`src/rtl/result_reader.sv`:
```
// Unloads a rows x cols result matrix from data memory after the core signals
// END, streaming the elements row-major over a valid/ready output port.
module result_reader #(
  parameter int DATA_W = 16,
  parameter int ADDR_W = 16
) (
  input  logic              clk,
  input  logic              RESET,
  input  logic              END,
  input  logic [ADDR_W-1:0] base_addr,
  input  logic [7:0]        rows,
  input  logic [7:0]        cols,
  output logic              mem_read,
  output logic [ADDR_W-1:0] mem_addr,
  input  logic [DATA_W-1:0] mem_rdata,
  output logic [DATA_W-1:0] out_data,
  output logic              out_valid,
  input  logic              out_ready,
  output logic              out_last,
  output logic              busy,
  output logic              done,
  output logic [2:0]        state_dbg
);
  // Handshake: an element transfers on a rising edge where out_valid and
  // out_ready are both high; out_data and out_last hold while out_ready is low.

  typedef enum logic [2:0] {
    IDLE = 3'd0,
    READ = 3'd1,
    WAIT = 3'd2,
    SEND = 3'd3,
    FIN  = 3'd4
  } state_t;

  state_t            state, state_nx;
  logic              end_q;
  logic              armed;
  logic [ADDR_W-1:0] base_q;
  logic [15:0]       total;
  logic [15:0]       index;
  logic [15:0]       req_total;
  logic              start;
  logic              last;
  logic              xfer;

  assign req_total = 16'(rows) * 16'(cols);
  // armed blocks a start until END has been seen low since reset
  assign start     = END & ~end_q & armed & (state == IDLE);
  assign last      = (index == total - 16'd1);
  assign xfer      = (state == SEND) & out_ready;
  assign state_dbg = state;

  always_ff @(posedge clk) begin
    if (RESET) begin
      state    <= IDLE;
      end_q    <= 1'b0;
      armed    <= ~END;
      base_q   <= '0;
      total    <= '0;
      index    <= '0;
      out_data <= '0;
    end else begin
      state <= state_nx;
      end_q <= END;
      armed <= armed | ~END;
      if (start && req_total != 16'd0) begin
        base_q <= base_addr;
        total  <= req_total;
        index  <= '0;
      end
      if (state == WAIT) begin
        out_data <= mem_rdata;
      end
      if (xfer && !last) begin
        index <= index + 16'd1;
      end
    end
  end

  always_comb begin
    state_nx  = state;
    mem_read  = 1'b0;
    mem_addr  = '0;
    out_valid = 1'b0;
    out_last  = 1'b0;
    busy      = 1'b1;
    done      = 1'b0;
    case (state)
      IDLE: begin
        busy = 1'b0;
        if (start) begin
          state_nx = (req_total == 16'd0) ? FIN : READ;
        end
      end
      READ: begin
        mem_read = 1'b1;
        mem_addr = base_q + ADDR_W'(index);
        state_nx = WAIT;
      end
      WAIT: begin
        state_nx = SEND;
      end
      SEND: begin
        out_valid = 1'b1;
        out_last  = last;
        if (out_ready) begin
          state_nx = last ? FIN : READ;
        end
      end
      FIN: begin
        done     = 1'b1;
        state_nx = IDLE;
      end
      default: begin
        busy     = 1'b0;
        state_nx = IDLE;
      end
    endcase
  end

endmodule
```
`config.mk`:
```
export PLATFORM = ihp-sg13g2
export DESIGN_NAME = result_reader
export DESIGN_NICKNAME = d
export VERILOG_FILES = /design/src/rtl/result_reader.sv
export SDC_FILE = /design/constraint.sdc
export NUM_CORES = 1
export LEC_CHECK = 0
export ABC_AREA = 0
export BUFFER_PORTS_ARGS = -buffer_cell sg13g2_buf_2
export CORE_AREA = 24 24 201 204
export DETAILED_ROUTE_END_ITERATION = 8
export DIE_AREA = 0 0 225 228
export GPL_TIMING_DRIVEN = 0
export PLACE_DENSITY_LB_ADDON = 0.3
export REMOVE_ABC_BUFFERS = 1
export SYNTH_ARGS = -nofsm -noshare
export SYNTH_HDL_FRONTEND = slang
export SYNTH_SLANG_ARGS = --single-unit
export TNS_END_PERCENT = 20
```
`constraint.sdc`:
```
create_clock -name clk -period 5.2 [get_ports clk]
set_input_delay 0.78 -clock clk [delete_from_list [all_inputs] [get_ports clk]]
set_output_delay 0.78 -clock clk [all_outputs]
set_load 0.02 [all_outputs]
```
Word level (Yosys, flattened, before mapping)
Cells that the tools add are included.

operators by class
  bitwise logic cells = 7
  $lt $le $gt $ge = 0
  $add $sub $neg = 3
  $mul = 1
  shift operators = 0
  divide/modulo/power cells = 0
  eq/ne operators = 7
  reductions and logical operators = 9
  mux-type cells = 14

operators with widths
  operator                                                               count
  16-bit 2-to-1 mux                                                      3
  16-bit by 1-bit adder with 16-bit output, second input constant        1
  16-bit adder                                                           1
  16-bit equality test                                                   1
  16-bit logical NOT                                                     1
  8-bit by 8-bit multiplier with 16-bit output                           1
  16-bit nonzero test                                                    1
  16-bit by 1-bit subtractor with 16-bit output, second input constant   1
  3-bit 2-to-1 mux                                                       4
  3-bit one-hot mux with 4 select lines                                  1
  3-bit by 2-bit equality test with 1-bit output, second input constant  2
  1-bit 2-to-1 mux                                                       6
  1-bit AND                                                              4
  2-bit != test, second input constant                                   2
  4-bit OR reduction                                                     1
  3-bit by 1-bit equality test with 1-bit output, second input constant  1
  3-bit equality test, second input constant                             1
  3-bit logical NOT                                                      1
  1-bit logical AND                                                      2
  1-bit inverter                                                         2
  2-bit AND reduction                                                    1
  2-bit nonzero test                                                     1
  1-bit logical NOT                                                      1
  1-bit OR                                                               1

word-level totals
  bits in registers = 69
  input bits = 52
  output and inout port bits = 40
  bits in writable memories = 0
  memories kept = 0
  memory bits (read-only) = 0
  latch bits = 0
  word-level logic and storage cells = 48

Logic depth before layout (Yosys ltp)
Gate-level depths: netlist of run 1.

  depth after elaboration = 7
  gate-level depth with buffers = 23
  gate-level depth less buffers = 16

Least setup slack after synthesis of run 1
OpenSTA, ideal clock, no wires.

  kind = input-to-reg
  start point = input port cols[2]
  end point = register base_q[14]
  data required time = 5076 ps
  path buffers = 5
  stages on the path = 21
  path slack = 1777 ps
  library setup time = 124 ps
  arrival = 3299 ps
  path through = buf_8 buf_8 nand2_2 xor2_1 xor2_1 nor2_1 o21ai_1 mux2_1 nor4_2 xnor2_1 xor2_1 nand3_1 o21ai_1 xor2_1 nor4_2 a21oi_2 buf_8 buf_16 buf_16 nand2b_1 a21oi_2

between the ends
  cells in the longest elaborated chain, start to end = 3

RTL lines
  what                                          RTL line  RTL
  from (decl)                                   12        input logic [7:0] cols,
  8-bit by 8-bit multiplier with 16-bit output  46        assign req_total = 16'(rows) * 16'(cols);
  16-bit nonzero test                           66        if (start && req_total != 16'd0) begin
  1-bit logical AND                             66
  to (signal assigned)                          67        base_q <= base_addr;
  to (decl)                                     38        logic [ADDR_W-1:0] base_q;

Every way passes these cells.
A chain may end at the register's enable or synchronous reset.

Final worst setup path of run 1
  start point = input port rows[4]
  end point = register index[3]

between the ends
  cells in the longest elaborated chain, start to end = 4

RTL lines
  what                                          RTL line  RTL
  from (decl)                                   11        input logic [7:0] rows,
  8-bit by 8-bit multiplier with 16-bit output  46
  16-bit nonzero test                           66
  1-bit logical AND                             66
  2-bit nonzero test (no line)                  --
  to (signal assigned)                          75        index <= index + 16'd1;
  to (decl)                                     40        logic [15:0] index;

Every way passes these cells.

==> impl_metrics.csv, run 1 <==
group,metric,value,unit
placement,gp_congestion,0.545,
worst_setup_path,cp_slowest_cell,"a221oi_1",
timing,layout_min_cycle_time,4.15,ns
worst_setup_path,cp-startpoint,"rows[4]",
clock_network,cts_buffers,17,
timing,clock_skew,0.00547,ns
die,nWellTaps,0,
clock_network,cts_setup_buffers,0,
yosys,synth_area_leader_cell,"dfrbpq_1",
detailed_routing,drcViolationCount,0,
min_path,min_from,"out_data[6]$_SDFFE_PP0P_",
outcome,status,"complete, but fails checks",
worst_setup_path,path_class,"primary input to flop",
yosys,seq_area_frac_synth,0.245,
worst_setup_path,reg2reg_from,"total[0]$_SDFFE_PP0P_",
die,core-area,30700,sq um
worst_setup_path,critPathMaxFanout,8,
final_layout,diodes,0,
timing,maxSlewHeadroom,0.823,
worst_setup_path,critPathArrivalTime,4.33,ns
timing,setup_violations,0,
worst_setup_path,start_kind,"primary input",
worst_setup_path,crit_chain,"buf_2, buf_1, buf_1, nand2_1, xnor2_1, xnor2_1, a221oi_1, xnor2_1, xnor2_1, a21o_1, nand4_1, a21oi_1, a22oi_1, o21ai_1, xor2_1, nor4_2, a21oi_2, buf_1, buf_1, buf_1, o21ai_1, a21o_1",
worst_setup_path,cpMostUsedCell,"buf_1",
clock_network,cts_buffer_depth,2,
final_layout,final_core_util,0.496,
yosys,synth-seq-cells,69,
yosys,synth.area.top_cells,"dfrbpq_1, nand2_1, xnor2_1",
worst_setup_path,cp.required,5.38,ns
timing,setup_slack,1.05,ns
detailed_routing,dr.first_iter.drc_count,256,
placement,dp_hpwl,21400,um
clock_network,htreeDepth,4,
outcome,violations,"max-fanout violations",
die,start_util,0.450,
global_routing,grt_max_degree,17,
detailed_routing,ant_nets,0,
detailed_routing,routed_wl,26200,um
placement,portBuffers,91,
yosys,syn_area,13800,sq um
yosys,synth.top_cell.area_share,0.245,
detailed_routing,vias,7248,
timing,tightest_slew,0.444,ns
clock_network,cts-root-buf,"buf_8",
timing,max_freq,241,MHz
clock_network,clk_pin_slew,0.03,ns
timing,grt_setup_unrepaired,"false",
worst_setup_path,crit_path_max_incr_delay,0.34,ns
worst_setup_path,path_buf_inv,6,
die,die_w,225,um
yosys,yosysWarningCount,1,
detailed_routing,avgViaCountPerCell,5.80,
clock_network,clock_latency,0.30,ns
final_layout,fillers,1911,
clock_network,cts_resized,0,
flow_run,drv_cap,0,
global_routing,antenna_found_initial,0,
final_layout,drive_gt1_frac,0.108,
power_and_ir_drop,total_power,2.09,mW
die,core.rowCount,46,
timing,fin_crit_sh,0.798,
clock_network,cts.sinks,69,
die,die-area,51300,sq um
die,die_h,228,um
power_and_ir_drop,power.density,137,nW/um^2
final_layout,nets,1293,
timing,tns,0,ns
power_and_ir_drop,ir_drop,5.18,mV
yosys,syn_area_per_cell,12.8,sq um
timing,drv_fanout,1,
yosys,yosysUniqueCellTypes,35,
die,pin_count,92,
timing,maxSlewViolCount,0,
detailed_routing,routedWlPerCell,21.0,um
final_layout,syn2layout_area_growth,10.3,%
min_path,hp-class,"flop to flop",
worst_setup_path,path_delay_family,"compound AO/OA/AOI/OAI gates",
timing,hold_viol,0,
placement,pre_cts_slack,0.714,ns
worst_setup_path,critPathCaptureType,"flop",
timing,holdWs,0.293,ns
global_routing,grt_pass1_vias,7173,
global_routing,grt_overflow,0,
clock_network,hold_buffers,0,
yosys,postSynthCellCount,1083,
clock_network,cts_tree,"built",
global_routing,grt_pass1_wl,41600,um
detailed_routing,dr.pass1.iters,4,
global_routing,grt_usage,0.0665,
power_and_ir_drop,power.leakage,1030,nW
synthesized netlist by cell type:
master	number
nand3b_1	13
or3_1	6
tiehi	1
nor2b_1	18
nor4_2	2
nand2b_1	54
nand4_1	20
nand2_2	10
and4_1	3
nor3_1	34
and2_1	26
buf_8	18
dfrbpq_1	69
buf_1	55
and3_1	5
buf_2	13
nand3_1	38
nand2_1	180
o21ai_1	87
buf_16	5
a21o_1	34
nor2_1	64
a21oi_2	14
or4_1	3
inv_1	21
a21oi_1	72
nor4_1	8
a22oi_1	24
xnor2_1	88
buf_4	8
xor2_1	47
nor2_2	1
a221oi_1	6
mux2_1	16
or2_1	20
state kept, by name (all words and copies together), names as in the netlist:
signal	flops
state_dbg	3
end_q	1
armed	1
out_data	16
total	16
index	16
base_q	16
metrics by stage:
| stage | cells | area [sq um] |
|---|---|---|
| final | 1250 | 15200 |
| after global routing | 1250 | 15200 |
| after CTS | 1250 | 15200 |
| after detailed placement | 1222 | 14400 |
| after global placement | 1143 | 13900 |
| after floorplan | 1052 | 13000 |
cell usage in the layout, fill, tap and decap left out, drive strengths merged:
master,count
nor3,34
a21o,34
o21ai,87
nor4,10
and4,3
dfrbpq,69
nand4,20
and3,5
xnor2,88
or2,20
nand2b,54
nor2b,18
a221oi,6
or3,6
mux2,16
nor2,65
nand3b,13
a22oi,24
buf,187
tiehi,69
a21oi,86
inv,32
or4,3
nand2,190
xor2,47
and2,26
nand3,38
cells by family after synthesis:
logic type,synth area share
DFF,0.245
muxes,0.0210
and+or+nand+nor,0.315
other,0.000525
buffers and inverters,0.101
AOI/OAI and AO/OA,0.176
xor gates and xnor gates,0.142
worst register-to-register path, stage delays in order, from the launching register on:
cell and delay (ns):
dfrbpq_1 0.21, nor4_1 0.25, nand2b_1 0.13, nor3_1 0.18, nand2b_1 0.11, or2_1 0.15, or3_1 0.18, nor3_1 0.21
xor2_1 0.11, o21ai_1 0.11, a22oi_1 0.10, nor4_1 0.42, nand3b_1 0.21, nand2b_1 0.09, buf_1 0.18, buf_1 0.20
o21ai_1 0.14, a21o_1 0.13
power breakdown:
part | switching (mW) | total, mW | internal [mW]
sequential | 0.0182 | 0.782 | 0.764
clock | 0.194 | 0.661 | 0.466
combinational | 0.363 | 0.643 | 0.281
area by class of cell:
class                           instances  area, sq um  area share
Clock buffer                           17          749      0.0492
Tie cell                               69          501      0.0329
Sequential cell                        69         3380       0.222
Inverter                               21          114     0.00750
Clock inverter                         11         59.9     0.00393
Timing Repair Buffer                  170         1400      0.0918
Multi-Input combinational cell        893         9030       0.593
routing by layer:
layer   routed length [um]  part of all wire  track usage  up-vias
Metal1                   -                 -            -     3936
Metal2               14000              0.53        0.163     3206
Metal3               11700              0.44        0.109      106
Metal4                 549             0.021     0.000516        0
Metal5                   0                 0            0        -
final timing paths:
path / endpoint / slack [ns] / cells past startpoint
setup / recovery: index[3]$_SDFFE_PP0P_ / 1.05 / 22
hold / removal: out_data[6]$_SDFFE_PP0P_ / 0.29 / 2
setup reg to reg: index[5]$_SDFFE_PP0P_ / 2.00 / 17
hold reg to reg: out_data[6]$_SDFFE_PP0P_ / 0.29 / 2
Note: power is estimated with default switching activity, not from simulation.
==> run 2, diff against run 1 <==
==> constraint.sdc (replaced) <==
create_clock -name clk -period 3.7 [get_ports clk]
set_input_delay 0.555 -clock clk [delete_from_list [all_inputs] [get_ports clk]]
set_output_delay 0.555 -clock clk [all_outputs]
set_load 0.02 [all_outputs]
==> impl_metrics.csv, run 2 (synthesis results as in run 1) <==
group,metric,value,unit
worst_setup_path,cp.required,3.88,ns
worst_setup_path,crit_path_max_incr_delay,0.21,ns
final_layout,syn2layout_area_growth,12.5,%
die,die-area,51300,sq um
final_layout,nets,1327,
die,die_h,228,um
detailed_routing,routed_wl,26800,um
timing,clock_skew,0.00542,ns
timing,tightest_slew,0.443,ns
min_path,hp-class,"flop to flop",
detailed_routing,wl_metal4,644,um
worst_setup_path,start_kind,"primary input",
clock_network,clk_pin_slew,0.03,ns
detailed_routing,wl_metal2,14300,um
timing,layout_min_cycle_time,3.47,ns
die,pin_count,92,
placement,dp_hpwl,21400,um
worst_setup_path,critPathArrivalTime,3.65,ns
placement,gp_congestion,0.545,
placement,placed_cells,1222,
timing,holdWs,0.293,ns
clock_network,clock_latency,0.29,ns
clock_network,cts_tree,"built",
detailed_routing,routedWlPerCell,20.9,um
timing,maxSlewViolCount,0,
power_and_ir_drop,ir_drop,6.74,mV
placement,pre_cts_slack,-0.561,ns
timing,maxSlewHeadroom,0.823,
timing,max_freq,288,MHz
clock_network,cts_buffer_depth,2,
clock_network,cts.sinks,69,
worst_setup_path,path_class,"primary input to flop",
final_layout,fillers,1896,
die,core-area,30700,sq um
detailed_routing,dr.first_iter.drc_count,290,
power_and_ir_drop,power.leakage,1010,nW
die,start_util,0.450,
worst_setup_path,critPathMaxFanout,8,
worst_setup_path,crit_chain,"buf_2, buf_1, buf_4, nand2_1, xor2_1, xnor2_1, xnor2_1, a21oi_2, xor2_1, xnor2_1, o21ai_1, nand3_1, xnor2_1, a221oi_1, o21ai_1, nor4_2, a21oi_2, buf_2, buf_2, buf_2, o21ai_1, a21o_1",
global_routing,grt_max_degree,17,
outcome,status,"complete, but fails checks",
detailed_routing,vias,7400,
detailed_routing,dr.pass1.iters,4,
clock_network,hold_buffers,0,
final_layout,multi_input_area,9040,sq um
placement,placed_area,14400,sq um
die,nWellTaps,0,
clock_network,htreeDepth,4,
global_routing,grt_usage,0.0669,
final_layout,regArea,3380,sq um
final_layout,final_common_cell,"nand2_1",
clock_network,cts_buffers,17,
clock_network,cts-root-buf,"buf_8",
detailed_routing,avgViaCountPerCell,5.76,
die,die_w,225,um
final_layout,final_cell_mix,"nand2_1, buf_2, buf_1",
global_routing,grt_pass1_vias,7209,
worst_setup_path,path_delay_family,"XOR/XNOR gates",
final_layout,diodes,0,
worst_setup_path,path_buf_inv,6,
flow_run,drv_cap,0,
die,core.rowCount,46,
final_layout,drive_gt1_frac,0.125,
outcome,violations,"max-fanout violations",
timing,drv_fanout,1,
global_routing,grt_pass1_wl,41800,um
timing,setup_violations,0,
final_layout,final_core_util,0.506,
timing,fin_crit_sh,0.939,
detailed_routing,ant_nets,0,
worst_setup_path,critPathCaptureType,"flop",
power_and_ir_drop,total_power,2.99,mW
global_routing,antenna_found_initial,0,
final_layout,stdcell_area,15500,sq um
final_layout,fin_cells,1284,
timing,hold_viol,0,
global_routing,grt_overflow,0,
worst_setup_path,cp_slowest_cell,"xnor2_1",
placement,portBuffers,91,
power_and_ir_drop,power.density,192,nW/um^2
timing,setup_slack,0.227,ns
detailed_routing,route.metal3.wl,11800,um
detailed_routing,drcViolationCount,0,
timing,tns,0,ns
[run 2: where the power goes]
part | switching (mW) | total, mW | internal (mW)
clock | 0.273 | 0.928 | 0.655
combinational | 0.528 | 0.959 | 0.432
sequential | 0.0255 | 1.10 | 1.07
total | 0.826 | 2.99 | 2.16
[run 2: worst paths after layout]
path	from	endpoint	slack, ns	cells past startpoint
worst max-delay path	rows[4]	index[3]$_SDFFE_PP0P_	0.23	22
worst min register to register	out_data[6]$_SDFFE_PP0P_	out_data[6]$_SDFFE_PP0P_	0.29	2
worst max register to register	total[0]$_SDFFE_PP0P_	index[5]$_SDFFE_PP0P_	0.50	17
worst min-delay path	out_data[6]$_SDFFE_PP0P_	out_data[6]$_SDFFE_PP0P_	0.29	2
[run 2: layer usage]
layer / vias up / global-route usage
Metal5: - / 0
Metal4: 2 / 0.00103
Metal3: 125 / 0.109
Metal2: 3268 / 0.164
Metal1: 4005 / -
[run 2: what timing repair did]
item                                   4_1_cts  5_1_grt
setup endpoints to repair                   42       46
pin swaps                                    7       24
endpoints found under the hold margin        0        0
setup buffers                               10       26
resized for setup                            5       18
[run 2: final cells by class]
type / count / area share
clock buffers: 17 / 0.0482
clock inverters: 11 / 0.00385
inverters: 21 / 0.00735
multi-input cells: 893 / 0.582
flip-flops and latches: 69 / 0.217
tie cells: 69 / 0.0322
repair buffers: 204 / 0.109
[run 2: worst reg2reg max path: stages, from the launching register on]
cell and delay [ns]:
dfrbpq_1 0.21, nor4_1 0.25, nand2b_1 0.13, nor3_1 0.18, nand2b_1 0.11, or2_1 0.15
or3_1 0.18, nor3_1 0.21, xor2_1 0.11, o21ai_1 0.11, a22oi_1 0.10, nor4_1 0.42
nand3b_1 0.21, nand2b_1 0.09, buf_1 0.17, buf_1 0.19, o21ai_1 0.14, a21o_1 0.13
==> run 3, diff against run 2 <==
--- a/config.mk
+++ b/config.mk
@@ -8,10 +8,11 @@
 export ABC_AREA = 0
 export BUFFER_PORTS_ARGS = -buffer_cell sg13g2_buf_2
 export CORE_AREA = 24 24 201 204
+export CTS_CLUSTER_SIZE = 6
 export DETAILED_ROUTE_END_ITERATION = 8
 export DIE_AREA = 0 0 225 228
 export GPL_TIMING_DRIVEN = 0
-export PLACE_DENSITY_LB_ADDON = 0.3
+export PLACE_DENSITY_LB_ADDON = 0.1
 export REMOVE_ABC_BUFFERS = 1
 export SYNTH_ARGS = -nofsm -noshare
 export SYNTH_HDL_FRONTEND = slang
==> impl_metrics.csv, run 3 (synthesis results as in run 1) <==
group,metric,value,unit
worst_setup_path,critPathMaxFanout,8,
flow_run,drv_cap,0,
die,pin_count,92,
power_and_ir_drop,ir_drop,7.56,mV
global_routing,grt_pass1_vias,7362,
placement,dp_hpwl,21600,um
die,die_h,228,um
clock_network,cts_buffer_depth,2,
detailed_routing,routedWlPerCell,20.9,um
worst_setup_path,cpMostUsedCell,"buf_2",
placement,portBuffers,91,
final_layout,final_core_util,0.510,
min_path,min_from,"out_data[11]$_SDFFE_PP0P_",
detailed_routing,avgViaCountPerCell,5.77,
global_routing,grt_overflow,0,
global_routing,antenna_found_initial,0,
detailed_routing,vias,7436,
timing,holdWs,0.298,ns
final_layout,final_common_cell,"nand2_1",
clock_network,clk_pin_slew,0.03,ns
die,die-area,51300,sq um
die,nWellTaps,0,
clock_network,htreeDepth,4,
worst_setup_path,path_delay_family,"buffers and inverters",
die,core.rowCount,46,
worst_setup_path,cp.required,3.87,ns
final_layout,diodes,0,
clock_network,cts.sinks,69,
final_layout,fin_cells,1289,
worst_setup_path,critPathCaptureType,"flop",
global_routing,grt_pass1_wl,42600,um
placement,placed_cells,1224,
die,core-area,30700,sq um
clock_network,cts_buffers,17,
power_and_ir_drop,power.leakage,999,nW
timing,maxSlewViolCount,0,
placement,pre_cts_slack,-0.748,ns
detailed_routing,dr.first_iter.drc_count,303,
worst_setup_path,start_kind,"primary input",
worst_setup_path,reg2reg_from,"total[0]$_SDFFE_PP0P_",
worst_setup_path,cp-startpoint,"cols[5]",
timing,maxSlewHeadroom,0.823,
timing,fin_crit_sh,0.933,
detailed_routing,drcViolationCount,0,
timing,setup_slack,0.247,ns
placement,gp_congestion,0.551,
die,die_w,225,um
final_layout,drive_gt1_frac,0.133,
worst_setup_path,crit_path_max_incr_delay,0.19,ns
detailed_routing,ant_nets,0,
worst_setup_path,cp_slowest_cell,"a21o_2",
worst_setup_path,path_class,"primary input to flop",
worst_setup_path,path_buf_inv,9,
global_routing,grt_use_metal2,0.162,
timing,hold_viol,0,
outcome,violations,"max-fanout violations",
final_layout,syn2layout_area_growth,13.3,%
detailed_routing,routed_wl,26900,um
global_routing,busiest_layer,"Metal2",
timing,max_freq,290,MHz
timing,drv_fanout,1,
min_path,hp-class,"flop to flop",
power_and_ir_drop,total_power,3.00,mW
detailed_routing,dr.pass1.iters,4,
clock_network,hold_buffers,0,
die,start_util,0.450,
timing,clock_skew,0.00435,ns
clock_network,cts-root-buf,"buf_8",
clock_network,clock_latency,0.29,ns
global_routing,use_metal3,0.115,
final_layout,final_cell_mix,"nand2_1, buf_2, xnor2_1",
timing,tightest_slew,0.444,ns
outcome,status,"complete, but fails checks",
worst_setup_path,crit_chain,"buf_2, buf_2, buf_2, nand4_1, a21o_2, xnor2_1, xnor2_1, buf_2, xor2_1, mux2_1, a22oi_1, xor2_1, buf_1, buf_1, nand3b_1, a21oi_1, nor4_1, nor4_2, a21oi_2, buf_8, buf_1, buf_4, o21ai_1, a21o_1",
clock_network,cts_tree,"built",
timing,setup_violations,0,
power_and_ir_drop,power.density,191,nW/um^2
global_routing,grt_usage,0.0681,
final_layout,nets,1332,
worst_setup_path,critPathArrivalTime,3.63,ns
global_routing,grt_max_degree,17,
global_routing,use_metal4,0.000516,
timing,layout_min_cycle_time,3.45,ns
## run 3: changes by cell type in the layout (fill, tap and decap cells not counted), sizes merged
cell  change
buf       +5
## run 3: area by class of cell
class	count	area, sq um
Clock buffer	17	749
Fill cell	1921	15100
Clock inverter	11	59.9
Inverter	21	114
Sequential cell	69	3380
Multi-Input combinational cell	893	9050
Timing Repair Buffer	209	1800
Tie cell	69	501
## run 3: where the power goes
part	total, mW	switching (mW)	internal [mW]
Sequential	1.10	0.0257	1.07
Combinational	0.971	0.529	0.442
Clock	0.926	0.271	0.655
## run 3: repair_timing
action / CTS / global route
pin swaps: 9 / 23
setup buffers: 12 / 30
resized for setup: 9 / 30
setup endpoints to repair: 47 / 42
## run 3: worst paths after layout
| check | slack, ns | to | cells past startpoint |
|---|---|---|---|
| hold / removal | 0.30 | out_data[11]$_SDFFE_PP0P_ | 2 |
| hold reg to reg | 0.30 | out_data[11]$_SDFFE_PP0P_ | 2 |
| setup reg to reg | 0.53 | index[5]$_SDFFE_PP0P_ | 17 |
| setup / recovery | 0.25 | index[5]$_SDFFE_PP0P_ | 24 |
## run 3: tightest hold or removal path, delay by kind of cell, from the launching register on
family | cells | cell delay [ns]
and+or+nand+nor | 1 | 0.04
DFF | 1 | 0.17
AOI/OAI and AO/OA | 1 | 0.05
## run 3: metrics by stage
stage / area [sq um] / TNS (ns)
floorplan: 13000 / 0
global placement: 13900 / -41.25
detailed placement: 14400 / -27.64
CTS: 15300 / 0
global route: 15700 / -0.0626
finish: 15700 / 0
## run 3: metal layers
metal / wire length, um / share of wire
Metal4: 1010 / 0.037
Metal2: 13600 / 0.51
Metal3: 12300 / 0.46
Metal5: 14 / 0.00052
